===== src/rtl/apple1_pkg.sv =====
// apple1_pkg
// Shared definitions for the Apple-1 memory subsystem: default RAM
// geometry and the state encoding of the RAM arbiter.
package apple1_pkg;

    localparam int RAM_ADDR_W = 16;  // default RAM address width
    localparam int RAM_DATA_W = 8;   // default RAM data width

    // IDLE    : CPU owns the RAM, DMA grant decided here
    // DMA_ACC : latched DMA address/data drive the RAM for one cycle
    // DMA_CAP : RAM read data of the DMA access is valid on ram_dout
    typedef enum logic [1:0] {
        IDLE    = 2'd0,
        DMA_ACC = 2'd1,
        DMA_CAP = 2'd2
    } arb_state_t;

endpackage : apple1_pkg


===== src/rtl/ram_arbiter.sv =====
// ram_arbiter
// Shares one synchronous RAM between the CPU and a DMA loader. The CPU
// always wins: a DMA access is only started when neither the current nor
// the next cycle is a CPU slot, so the single DMA_ACC cycle can never
// coincide with cpu_clken. The CPU path is purely combinational.
//
// A DMA transfer takes three cycles (IDLE grant, DMA_ACC, DMA_CAP). The
// completion outputs are registered: at the end of DMA_CAP the read byte
// is captured from ram_dout, the counter steps and dma_ack is raised, so
// dma_ack, dma_rdata and dma_count change together and dma_ack lasts
// exactly one cycle.
//
// Ports
//   sys_clock, reset_n            : clock (rising edge), async active-low reset
//   cpu_clken, cpu_slot_pre       : CPU slot strobe and its one-cycle lookahead
//   cpu_addr/wdata/we/ram_cs      : CPU RAM request
//   cpu_rdata                     : RAM read data to CPU (= ram_dout)
//   dma_req/we/addr/wdata         : DMA loader request
//   dma_ack, dma_rdata, dma_count : completion pulse, read byte, transfer count
//   ram_addr/din/rd/wr, ram_dout  : synchronous RAM port
module ram_arbiter
    import apple1_pkg::*;
#(
    parameter int ADDR_W = RAM_ADDR_W,
    parameter int DATA_W = RAM_DATA_W
) (
    input  logic              sys_clock,
    input  logic              reset_n,
    input  logic              cpu_clken,
    input  logic              cpu_slot_pre,
    input  logic [ADDR_W-1:0] cpu_addr,
    input  logic [DATA_W-1:0] cpu_wdata,
    input  logic              cpu_we,
    input  logic              cpu_ram_cs,
    output logic [DATA_W-1:0] cpu_rdata,
    input  logic              dma_req,
    input  logic              dma_we,
    input  logic [ADDR_W-1:0] dma_addr,
    input  logic [DATA_W-1:0] dma_wdata,
    output logic              dma_ack,
    output logic [DATA_W-1:0] dma_rdata,
    output logic [15:0]       dma_count,
    output logic [ADDR_W-1:0] ram_addr,
    output logic [DATA_W-1:0] ram_din,
    output logic              ram_rd,
    output logic              ram_wr,
    input  logic [DATA_W-1:0] ram_dout
);

    arb_state_t        state;
    logic              lat_we;
    logic [ADDR_W-1:0] lat_addr;
    logic [DATA_W-1:0] lat_wdata;

    // Grant only when this cycle is not a CPU slot and the next one is not
    // either; the access cycle then falls between two CPU slots.
    logic grant;
    assign grant = dma_req & ~cpu_slot_pre & ~cpu_clken;

    // NOTE: all state below is updated with non-blocking assignments so every
    // register samples the values from before the clock edge.
    always_ff @(posedge sys_clock or negedge reset_n) begin
        if (!reset_n) begin
            state     <= IDLE;
            lat_we    <= 1'b0;
            lat_addr  <= '0;
            lat_wdata <= '0;
            dma_ack   <= 1'b0;
            dma_rdata <= '0;
            dma_count <= '0;
        end else begin
            dma_ack <= 1'b0;
            case (state)
                IDLE: begin
                    if (grant) begin
                        state     <= DMA_ACC;
                        lat_we    <= dma_we;
                        lat_addr  <= dma_addr;
                        lat_wdata <= dma_wdata;
                    end
                end
                DMA_ACC: begin
                    state <= DMA_CAP;
                end
                DMA_CAP: begin
                    // Writes leave the previously captured read byte in place.
                    if (!lat_we) begin
                        dma_rdata <= ram_dout;
                    end
                    dma_ack   <= 1'b1;
                    dma_count <= dma_count + 16'd1;
                    state     <= IDLE;
                end
                default: begin
                    state <= IDLE;
                end
            endcase
        end
    end

    // RAM port mux. Decoded from the state register only, so a reset in the
    // middle of a transfer hands the RAM back to the CPU immediately.
    // NOTE: every output is given a value on every path of this block, which
    // keeps it purely combinational (no latches).
    always_comb begin
        if (state == DMA_ACC) begin
            ram_addr = lat_addr;
            ram_din  = lat_wdata;
            ram_rd   = ~lat_we;
            ram_wr   = lat_we;
        end else begin
            ram_addr = cpu_addr;
            ram_din  = cpu_wdata;
            ram_rd   = cpu_ram_cs;
            ram_wr   = cpu_we & cpu_ram_cs & cpu_clken;
        end
    end

    assign cpu_rdata = ram_dout;

endmodule : ram_arbiter


===== config.mk =====
export PLATFORM = asap7
export DESIGN_NAME = ram_arbiter
export DESIGN_NICKNAME = d
export VERILOG_FILES = /design/src/rtl/apple1_pkg.sv /design/src/rtl/ram_arbiter.sv
export SDC_FILE = /design/constraint.sdc
export NUM_CORES = 1
export LEC_CHECK = 0
export ABC_AREA = 1
export BUFFER_PORTS_ARGS = -buffer_cell BUFx4_ASAP7_75t_R
export CELL_PAD_IN_SITES_DETAIL_PLACEMENT = 0
export CELL_PAD_IN_SITES_GLOBAL_PLACEMENT = 2
export CORE_ASPECT_RATIO = 1.5
export CORE_MARGIN = 1.2
export CORE_UTILIZATION = 32
export CORNER = BC
export CTS_CLUSTER_SIZE = 30
export DETAILED_ROUTE_END_ITERATION = 10
export PLACE_DENSITY_LB_ADDON = 0.1
export REMOVE_ABC_BUFFERS = 1
export SLEW_MARGIN = 5
export SYNTH_ARGS = -nofsm -noshare
export SYNTH_HDL_FRONTEND = slang
export SYNTH_SLANG_ARGS = --single-unit
export TNS_END_PERCENT = 1

===== constraint.sdc =====
# times in ps, capacitances in fF
create_clock -name sys_clock -period 240 [get_ports sys_clock]
set_input_delay 48 -clock sys_clock [delete_from_list [all_inputs] [get_ports sys_clock]]
set_output_delay 48 -clock sys_clock [all_outputs]
set_load 1 [all_outputs]

Yosys cells after proc, flatten, opt, wreduce, memory -nomap -nowiden
Index checks and enable logic that the tools add are counted.

operators by class
  equality and inequality tests = 3
  mux-type cells = 7
  reduce and logical (&&, ||, !) cells = 3
  add/sub/neg operators = 1
  bitwise gates (word level) = 7

operators by type and width
  cell                                                                    number
  16-bit by 1-bit adder with 16-bit output (second input constant)        1
  16-bit two-way mux                                                      1
  8-bit two-way mux                                                       1
  1-bit AND                                                               4
  2-bit case mux with 2 select lines                                      1
  2-bit AND reduction                                                     2
  1-bit two-way mux                                                       3
  1-bit NOT                                                               3
  2-bit by 1-bit equality test with 1-bit output (second input constant)  1
  2-bit equality test (second input constant)                             1
  2-bit zero test                                                         1
  2-bit two-way mux                                                       1
  2-bit != test (second input constant)                                   1

storage, ports and cells
  input port bits = 64
  word-level logic and storage cells = 28
  output and inout port bits = 59
  register bits = 52

Logic depth before layout (Yosys ltp)
Gate-level depths: netlist (run 1).

  depth after elaboration = 5
  mapped depth = 7
  gate-level depth less buffers = 7

Least setup slack after synthesis (run 1)
OpenSTA, ideal clock, no wires.

  kind = reg2out
  from = reg state[0]
  to = out ram_addr[0]
  stages on the path, launching flop included = 5
  setup slack = 59.4 ps
  data required time = 192.0 ps
  arrival time = 132.6 ps
  cell sequence = DFFASRHQNx1 INVx4 BUFx2 AND3x1 AO21x1

between the ends
  cells in the longest elaborated chain, start to end = 2

RTL lines
  what                                            line                RTL
  start: declaration                              ram_arbiter.sv:50   arb_state_t state;
  start signal: assignment                        ram_arbiter.sv:64   state <= IDLE;
  start signal: assignment                        ram_arbiter.sv:76   state <= DMA_ACC;
  start signal: assignment                        ram_arbiter.sv:83   state <= DMA_CAP;
  2-bit by 1-bit equality test with 1-bit output  ram_arbiter.sv:106  if (state == DMA_ACC) begin
  16-bit two-way mux                              ram_arbiter.sv:106
  end: declaration                                ram_arbiter.sv:43   output logic [ADDR_W-1:0] ram_addr,

Every way passes these cells.

Worst setup path after layout (run 1)
  from = reg state[1]
  to = out ram_addr[3]

Same word-level chain as after synthesis.

==> results.txt, run 1 <==
- In this run the tightest slew margin relative to its limit is 0.651.
- Together, buffers and inverters on the worst path number 3.
- For this run, the number of Yosys warnings is 1.
- In this run the remaining antenna-violating nets after routing total 0.
- Input/output buffers: 122
- After global routing, the most crowded layer is M3.
- In the global route stage, M4 resource usage came out at 0.0241.
- WL/cell: 1.78 um
* Width of the die: 11.9 um
- Residual DRC count: 0
* GR Layer Usage M2: 0.114
* Net total in the final layout: 546
- Number of global-route vias before repair: 3415
* Largest net degree at the start of global routing: 53
- The initial utilization of the core area, before any placement, comes to 0.326.
- Max IR drop VDD: 3600 uV
* Net switching fraction of the power: 0.321
- Power Density: 14400 nW/um2
- Synth Instances: 322
* # hold bufs at CTS: 0
- Endpoint arrival time on the critical path: 183 ps
* Outcome: finished clean
* Final global-route overflow total: 0
- The final-report hold violation count was 0.
* Critical Path Slowest Stage Cell: DFFASRHQNx1
- The setup check on the worst reg-to-reg path leaves a slack of 37 ps.
* Async SR Flop Fraction: 1.00
* Share of power burned in combinational logic: 0.364
- Number of fill cells in the layout: 760
- The total count of max-transition violations in the final report is 0.
* Net switching component of the power: 278 uW
- The library cells used most frequently in the layout, excluding fill and tap cells, are 127 x BUFx4, 58 x AND3x1, 55 x INVx1, 52 x DFFASRHQNx1, 52 x TIEHIx1.
- The first global-routing pass estimated 1650 um of wire.
- Of the total synthesized cell area, the portion taken by full adders, half adders and majority gates is 0.
- The detailed router finished its first iteration with 58 violations.
- The final route contains 3276 vias.
- The floorplan step defined a die boundary enclosing 198 um2.
* Hold WC Path Type: in -> async
- Category of the worst setup path capture point: output port
- Max-cap viol count: 0
- TritonCTS Sinks: 52
* CORE AREA: 133 um2
- Shortest clock period the worst path allows after layout: 231 ps
- Placer's final routability congestion estimate: 0.525
- The library cell used most frequently in the layout, excluding fill and tap cells, is BUFx4.
- Fraction of the yosys area taken by sequential cells: 0.455
* #FFs+latches synth: 52
- The setup path with the least slack is of type reg -> out.
- The analysis attributes to cell leakage a power of 30.0 nW.
* Insertion delay to the later sink of the worst-skew pair: 45 ps
- Number of ports placed on the die boundary: 123
- Slew @ Worst Pin: 112 ps
- Clock tree synthesis inserted a total of 5 buffers.
* Final worst path period share: 0.964
* Area fraction in and, or, nand and nor cells after synthesis: 0.256
* Buffer depth of the longest clock path: 2
* Worst Path Required: 192 ps
* Kind of cell adding the most delay to the critical path: flip-flops
* Power, Total: 868 uW
- Post-Synthesis Mean Instance Area: 0.135 um2
- The H-tree was split into 2 levels.
- N_diodes: 0
* Critical path startpoint category: flop
- After synthesis the cells add up to 43.3 um2.
- Core utilization of the finished layout: 0.455
* CTS tree: built
- Walking the worst path, the cells encountered are INVx2, NOR2x2, INVx4, AO21x1, BUFx4.
- Compared with the post-synthesis result, the final layout area differs by 39.5%.
* Clock tree root buffer cell: BUFx4
- The first detailed-routing pass ran for 2 iterations.
- Number of distinct library cell variants in the gate-level netlist after synthesis: 28
- Worst-case setup slack after placement: 20.8 ps
* Highest achievable clock rate: 4320 MHz
- Per-cell via count in the routed design: 5.58
- In the final layout, the share of cells above drive strength 1 is 0.360.
- Worst Slack Setup Final: 8.69 ps
* Total number of placement rows: 52
- Of the total synthesized cell area, the portion taken by XOR and XNOR cells is 0.0380.
- Detailed placement finished with a half-perimeter wire length of 805 um.
* Clock Power Share: 0.222
* Internal: 590 uW
- In the global route stage, overall resource usage came out at 0.0650.
* Dominant register cell in the synthesized netlist: DFFASRHQNx1
- Final instance area: 60.4 um2
- Setup violations remaining at the end of the flow were counted as 0.
- Vert. Die Dim: 16.6 um
* Final setup skew: 4.35 ps
- Slowest cell delay on critical path: 50 ps
- Sequential fraction of design power: 0.415
- M3 Use GR: 0.140
- Wires add up to 1040 um.
- Clock-pin slew was measured on the worst setup and hold paths at 24 ps.
- Complex-gate fraction of the synthesized area: 0.140
- In this run the cell area measured after placement is 59.2 um2.
- Dominant combinational cell family by area after synthesis: simple AND/OR/NAND/NOR gates
- In this run the worst path has a maximum fanout of 24.
[area by class of cell]
type / instances / area (um2) / share of cell area
inverters: 60 / 2.76 / 0.0456
clock buffers: 7 / 0.816 / 0.0135
clock inverters: 1 / 0.0729 / 0.00121
multi-input cells: 184 / 18.8 / 0.311
repair buffers: 127 / 13.0 / 0.215
tie cells: 52 / 2.27 / 0.0376
flip-flops and latches: 52 / 19.7 / 0.326
well taps: 104 / 3.03 / 0.0502
[metrics by stage]
stage	instances	TNS [ps]	hold slack (ps)
2_1_floorplan	348	0	31.1
3_3_place_gp	577	0	45.2
3_5_place_dp	577	0	45.6
4_1_cts	587	0	18.0
5_1_grt	587	-0.150	16.2
6_report	587	0	12.3
[worst paths after layout]
path	startpoint	endpoint	depth (start not counted)
max	state[1]	ram_addr[3]	5
min	reset_n	dma_rdata[2]	1
max reg2reg	state[1]	dma_count[7]	5
min reg2reg	dma_count[10]	dma_count[10]	1
max in group asynchronous	reset_n	lat_wdata[4]	1
min in group sys_clock	dma_we	lat_we	3
[cell usage after synthesis (4+ instances only)]
| cell type | instances | share of area |
|---|---|---|
| AND3x1 | 58 | 0.12 |
| AO21x1 | 51 | 0.10 |
| AO21x2 | 8 | 0.019 |
| BUFx2 | 15 | 0.025 |
| BUFx3 | 8 | 0.016 |
| DFFASRHQNx1 | 52 | 0.46 |
| INVx1 | 55 | 0.056 |
| INVx2 | 4 | 0.0054 |
| NAND2x1 | 12 | 0.024 |
| NAND3x1 | 4 | 0.015 |
| NOR2x1 | 14 | 0.028 |
| NOR2x2 | 7 | 0.024 |
| XOR2x2 | 7 | 0.026 |
[what timing repair did]
item / CTS / global route
cloned: 0 / 0
setup buffers: 2 / 0
gates resized for setup: 1 / 2
setup endpoints to repair: 24 / 17
[flip-flops by register name, indices dropped and copies added, names as in the netlist]
signal and cells:
state 2, lat_wdata 8, dma_rdata 8, lat_we 1
dma_count 16, lat_addr 16, dma_ack 1
[cell families (layout without fill, tap and decap cells)]
group | after synthesis | after routing
buffers and inverters | 85 | 195
and+or+nand+nor | 108 | 108
other | 1 | 52
DFF | 52 | 52
xor gates and xnor gates | 10 | 10
AOI/OAI and AO/OA | 66 | 66
[metal layers]
metal  routed length (um)  up-vias  part of all wire
M7                      0        -                 0
M1                      -     1276                 -
M5                     93        0             0.089
M6                      0        0                 0
M3                    535      170              0.51
M2                    332     1745              0.32
M4                     80       85             0.077
[power groups by stage]
stage	clock network, mW	registers, mW	logic (mW)
after floorplan	0	0.369	0.172
after global placement	0	0.368	0.316
after detailed placement	0	0.368	0.316
after CTS	0.197	0.360	0.319
after global routing	0.205	0.363	0.333
final	0.192	0.360	0.316
No activity file was read; power rests on OpenSTA's default activity.
==> inputs of run 2 (changes only) <==
- SETUP_SLACK_MARGIN: not set -> 10.0
==> run 2 against run 1 <==
Net effect: setup slack gained 4.7 ps; power rose by 0.14%; routed wire length is 0.77% higher; fmax up 2.1%; register-to-register slack improved by 8 ps; first-iteration DRC count grew 21%; critical endpoint is now ram_wr.
==> results.txt, run 2 (synthesis results as in run 1) <==
- Initial Utilization: 0.326
* CP max FO: 4
- The repair_antennas step left the layout with diodes totalling 0.
- STA classifies the critical path startpoint as a flop.
- Final hold analysis gives a worst-case slack of 12.5 ps.
- The detailed router finished its first iteration with 70 violations.
- In the routed design, unresolved DRC markers number 0.
* Critical-path cell list: BUFx6f, BUFx3, OA21x2, AO32x1, BUFx4
- Worst-case setup slack after placement: 20.8 ps
- Length of routed wiring on M2: 335 um
* Clock tree root buffer cell: BUFx4
* Buffer depth of the longest clock path: 2
- The die is 11.9 um wide.
- Post-DP HPWL: 805 um
* DRT Pass-1 Iters: 2
- Final setup skew: 4.37 ps
- Total length of routed wires: 1050 um
- The area growth from synthesis to layout is 40.3%.
- By startpoint and endpoint, the worst setup path is classified as reg -> out.
- Detail Route M3 WL: 541 um
- The placed instances occupy a cell area of 59.2 um2.
- Summed over all layers, the global routing overflow is 0.
- Once routing completed, OpenROAD measured the worst setup slack at 13.4 ps.
- TritonCTS built the clock tree.
- Total of endpoints with negative setup slack in the final report: 0
* WL/cell: 1.78 um
- For this design the ratio of total power to cell area is 14300 nW/um2.
- Clock slew seen by the registers of the worst setup and hold paths: 24 ps
* Total vias in the final route: 3267
- In this run the tool buffered the top-level ports with 122 buffer cells.
* Category of the worst setup path capture point: output port
* TritonCTS Sinks: 52
* Number of global-route vias before repair: 3416
- The tool flagged a number of max-cap violations equal to 0.
- Using the TritonRoute via totals, the vias-per-cell ratio works out to 5.54.
- The first global-routing pass estimated 1660 um of wire.
- The slowest stage of the critical path belongs to the cell DFFASRHQNx1.
- Max IR drop VDD: 3600 uV
- The number of placed instances, taps included, is 577.
- Insertion delay to the later sink of the worst-skew pair: 45 ps
* Combined global-route utilization of all metal layers: 0.0655
* Final worst path period share: 0.944
- The total count of max-transition violations in the final report is 0.
* Max_slew headroom: 0.652
* Final instance area: 60.8 um2
* Slowest cell delay on critical path: 45 ps
* Hold WC Path Type: in -> async
- After layout, the design draws a total of 869 uW.
* Slew @ Worst Pin: 111 ps
- M4 wirelength from detailed routing: 81 um
- For this design the static power due to leakage is 30.5 nW.
* Biggest registers after layout: dma_count (16), lat_addr (16)
- Net total in the final layout: 549
- Derived from the worst setup path, the maximum achievable clock frequency is 4410 MHz.
- Entering global routing, the biggest net connects 53 pins.
- The count of nets left with antenna violations once routing finished came out at 0.
- Deepest level of the CTS H-tree: 2
* Final Hold Fails: 0
- Post-route setup TNS: 0 ps
- STA puts the critical path data arrival time at 179 ps.
- Leading cell type in the layout, fill and taps excluded: BUFx4
- For this design the top-level I/O count stands at 123.
* Non-filler instance count after layout: 590
- Setup repair after global routing could not meet its margin everywhere.
- Share of post-route cells with drive strength above 1: 0.364
- The floorplan step defined a die boundary enclosing 198 um2.
- Outcome: finished clean
* Shortest clock period the worst path allows after layout: 227 ps
- Total number of placement rows: 52
- After floorplanning, the core was sized to cover 133 um2.
* Inserted Clock Buffers: 5
* Worst Path Required: 192 ps
- Measured on the finished design, the core utilization comes to 0.458.
- Commonest cells after routing, fill and taps aside: 127 x BUFx4, 58 x AND3x1, 55 x INVx1, 52 x DFFASRHQNx1, 52 x TIEHIx1
- At the end of routability-driven placement, the weighted congestion stood at 0.525.
* Vert. Die Dim: 16.6 um
==> run 2: cell types whose count changed in the layout (fill, tap and decap cells not counted) <==
cell,previous run,this run
BUFx3,3,5
BUFx4f,1,0
BUFx6f,1,2
INVx4,2,1
INVx5,0,1
INVx6,0,1
==> run 2: critical path, delay by kind of cell, from the launching register on <==
| kind | cells | cell delay (ps) |
|---|---|---|
| flops | 1 | 45 |
| buf+inv | 3 | 51 |
| compound gates | 2 | 38 |
==> run 2: power breakdown <==
group	internal, mW	switching (mW)	leakage [nW]	total [mW]
logic	0.180	0.138	24.2	0.317
clock network	0.0860	0.106	0.701	0.192
registers	0.325	0.0350	5.69	0.360
==> run 2: path summary, 6_finish.rpt <==
kind	from	endpoint	slack, ps	depth (start not counted)
min	reset_n	dma_rdata[2]	12	1
min in group sys_clock	dma_we	lat_we	27	3
max reg2reg	state[0]	dma_count[7]	46	6
min reg2reg	dma_count[10]	dma_count[10]	46	1
max	state[0]	ram_wr	13	5
max in group asynchronous	reset_n	lat_wdata[4]	194	1
==> run 2: cell type report <==
type | count | area, um2
Clock inverter | 1 | 0.0729
Timing Repair inverter | 1 | 0.0875
Inverter | 60 | 2.80
Tie cell | 52 | 2.27
Timing Repair Buffer | 129 | 13.2
Tap cell | 104 | 3.03
Fill cell | 757 | 71.9
Multi-Input combinational cell | 184 | 18.8
Sequential cell | 52 | 19.7
Clock buffer | 7 | 0.816
==> run 2: routing by layer <==
metal	track usage	part of all wire	up-vias
M1	-	-	1282
M2	0.116	0.32	1723
M7	0	0	-
M5	0.0379	0.088	0
M3	0.140	0.51	177
M6	0	0	0
M4	0.0241	0.077	85
==> run 2: timing repair <==
action,4_1_cts,5_1_grt
setup buffers,2,2
pin swaps,0,1
gates cloned,1,0
resized for setup,7,3
hold endpoints to repair,0,0
hold buffers,0,0
endpoints found under the setup margin,24,25
==> inputs of run 3 (changes only) <==
- CELL_PAD_IN_SITES_GLOBAL_PLACEMENT: 2 -> 1
- CORE_UTILIZATION: 32 -> 39
==> run 3 against run 2 <==
Net effect: clock skew decreased by 1.6 ps; clock power increased by 19%; largest power group unchanged; cell area increased by 0.22%; routed wire length decreased by 3.6%; core utilization increased by 10 points; setup slack got worse by 10 ps; global-route usage increased by 0.93 points; power increased by 4.4%.
==> results.txt, run 3 (synthesis results as in run 1) <==
- Global routing finished with a remaining overflow of 0.
* Die Footprint: 168 um2
* Endpoint arrival time on the critical path: 189 ps
- The congestion estimate from routability-driven global placement came to 0.533.
* Antenna-violating nets left: 0
- Final worst path period share: 0.988
- Leading cell type in the layout, fill and taps excluded: BUFx4
* CP max FO: 7
- Timing would allow up to 4220 MHz.
- The total count of max-transition violations in the final report came to 0.
* Shortest clock period the worst path allows after layout: 237 ps
- CP startpoint: state[0]
- First-iteration detailed-routing DRC count: 69
- After detailed routing, the average wire length per cell comes to 1.75 um.
* CORE AREA: 108 um2
- LEAKAGE: 30.7 nW
* Inserted Clock Buffers: 5
- The die is 15.3 um tall.
- Outcome: finished clean
- Insertion delay to the later sink of the worst-skew pair: 43 ps
- Width of the die: 11.0 um
* Net total in the final layout: 548
* Area growth from synthesis to layout: 40.6%
- In this run the critical register-to-register path is launched from state[0].
- Critical path startpoint category: flop
- Total length of routed wires: 1010 um
* Net switching component of the power: 278 uW
* Net switching fraction of the power: 0.306
* Largest net degree at the start of global routing: 53
- The worst setup path is captured at an output port.
* Clock Power Share: 0.252
- Share of power burned in combinational logic: 0.351
* Worst Path Required: 192 ps
* Input/output buffers: 122
- Final instance area: 60.9 um2
- Initial Utilization: 0.400
- Max-cap viol count: 0
* Share of post-route cells with drive strength above 1: 0.363
- Sequential fraction of design power: 0.397
- The wire-length estimate of the detail-placed layout is 762 um.
- Standard cell area after detailed placement: 59.0 um2
- Final Hold Fails: 0
- Worst Slack Setup Final: 2.88 ps
- The routed layout has 3291 vias.
- Clock slew seen by the registers of the worst setup and hold paths: 21 ps
* CTS tree: built
* Residual DRC count: 0
- DRT Pass-1 Iters: 2
- Multi-input combinational cell area: 18.8 um2
* Clock tree root buffer cell: BUFx4
- Setup repair after global routing could not meet its margin everywhere.
- Final setup skew: 2.73 ps
- The tightest min-delay check is of the in -> async type.
* Total of endpoints with negative setup slack in the final report: 0
- Commonest cells after routing, fill and taps aside: 106 x BUFx4, 58 x AND3x1, 55 x INVx1, 52 x DFFASRHQNx1, 52 x TIEHIx1
* Buffer depth of the longest clock path: 2
- By startpoint and endpoint, the worst setup path is classified as reg -> out.
* TritonCTS Sinks: 52
- In the global route stage, overall resource usage came out at 0.0748.
- Total number of placement rows: 47
- The first global-routing pass estimated 1620 um of wire.
- Max_slew headroom: 0.683
- Biggest registers after layout: dma_count (16), lat_addr (16)
- Register Area: 19.7 um2
- Power Density: 14900 nW/um2
- Number of global-route vias before repair: 3422
- Number of ports placed on the die boundary: 123
- Per-cell via count in the routed design: 5.68
* Slew @ Worst Pin: 101 ps
* N_diodes: 0
- Internal: 629 uW
- Max IR drop VDD: 4090 uV
* Worst-case setup slack after placement: 20.5 ps
* Number of fill cells in the layout: 626
* Deepest level of the CTS H-tree: 2
run 3: cell types whose count changed in the layout (fill, tap and decap cells not counted):
cell / previous run / this run
BUFx3: 5 / 3
BUFx2: 1 / 0
INVx5: 1 / 2
INVx6: 1 / 0
BUFx4: 127 / 106
BUFx4f: 0 / 22
BUFx12: 1 / 2
BUFx8: 0 / 1
BUFx6f: 2 / 1
run 3: worst max-delay path, cell delays in order (launching register included):
cell,delay (ps)
DFFASRHQNx1,61
BUFx3,27
INVx5,9
AND3x1,19
AO21x1,14
BUFx4f,13
run 3: power groups by stage:
stage                     registers [mW]  clock network [mW]  logic (mW)
after global routing               0.363               0.240       0.335
after global placement             0.368                   0       0.314
final                              0.360               0.228       0.319
after detailed placement           0.369                   0       0.315
after CTS                          0.361               0.231       0.320
after floorplan                    0.369                   0       0.172
run 3: timing repair:
| item | 4_1_cts | 5_1_grt |
|---|---|---|
| setup buffers | 2 | 0 |
| gates resized for setup | 20 | 9 |
| pin swaps | 2 | 13 |
| hold buffers | 0 | 0 |
| gates cloned | 2 | 0 |
| setup endpoints to repair | 24 | 26 |
run 3: final cells by class:
class                           count  share of cell area
Sequential cell                    52               0.324
Multi-Input combinational cell    184               0.308
Timing Repair Buffer              127               0.218
Inverter                           60              0.0457
Tap cell                           94              0.0450
Tie cell                           52              0.0374
Clock buffer                        8              0.0189
Timing Repair inverter              2             0.00263
run 3: stage by stage:
step | hold WS [ps] | TNS, ps | instances | util | power, mW
2_1_floorplan | 31.1 | 0 | 348 | - | 0.542
3_3_place_gp | 45.1 | 0 | 567 | 0.545 | 0.682
3_5_place_dp | 44.8 | 0 | 567 | 0.545 | 0.684
4_1_cts | 19.6 | 0 | 579 | 0.561 | 0.912
5_1_grt | 18.5 | -27.7 | 579 | 0.562 | 0.938
6_report | 16.4 | 0 | 579 | 0.562 | 0.907
run 3: path summary, 6_finish.rpt:
| kind | to | slack, ps | cells after the start |
|---|---|---|---|
| hold reg to reg | dma_count[13] | 45 | 1 |
| min in group sys_clock | lat_addr[8] | 28 | 3 |
| hold / removal | dma_rdata[6] | 16 | 1 |
| setup reg to reg | dma_count[7] | 33 | 5 |
| setup / recovery | ram_addr[8] | 3 | 5 |
| max in group asynchronous | dma_count[2] | 197 | 1 |
run 3: metal layers:
metal  share of wire  routed length, um  GRT usage  up-vias
M7                 0                  0          0        -
M2              0.33                338      0.141     1744
M4             0.088                 89     0.0305       71
M3              0.50                504      0.155      195
M6                 0                  0          0        0
M5             0.080                 81     0.0393        0
M1                 -                  -          -     1281
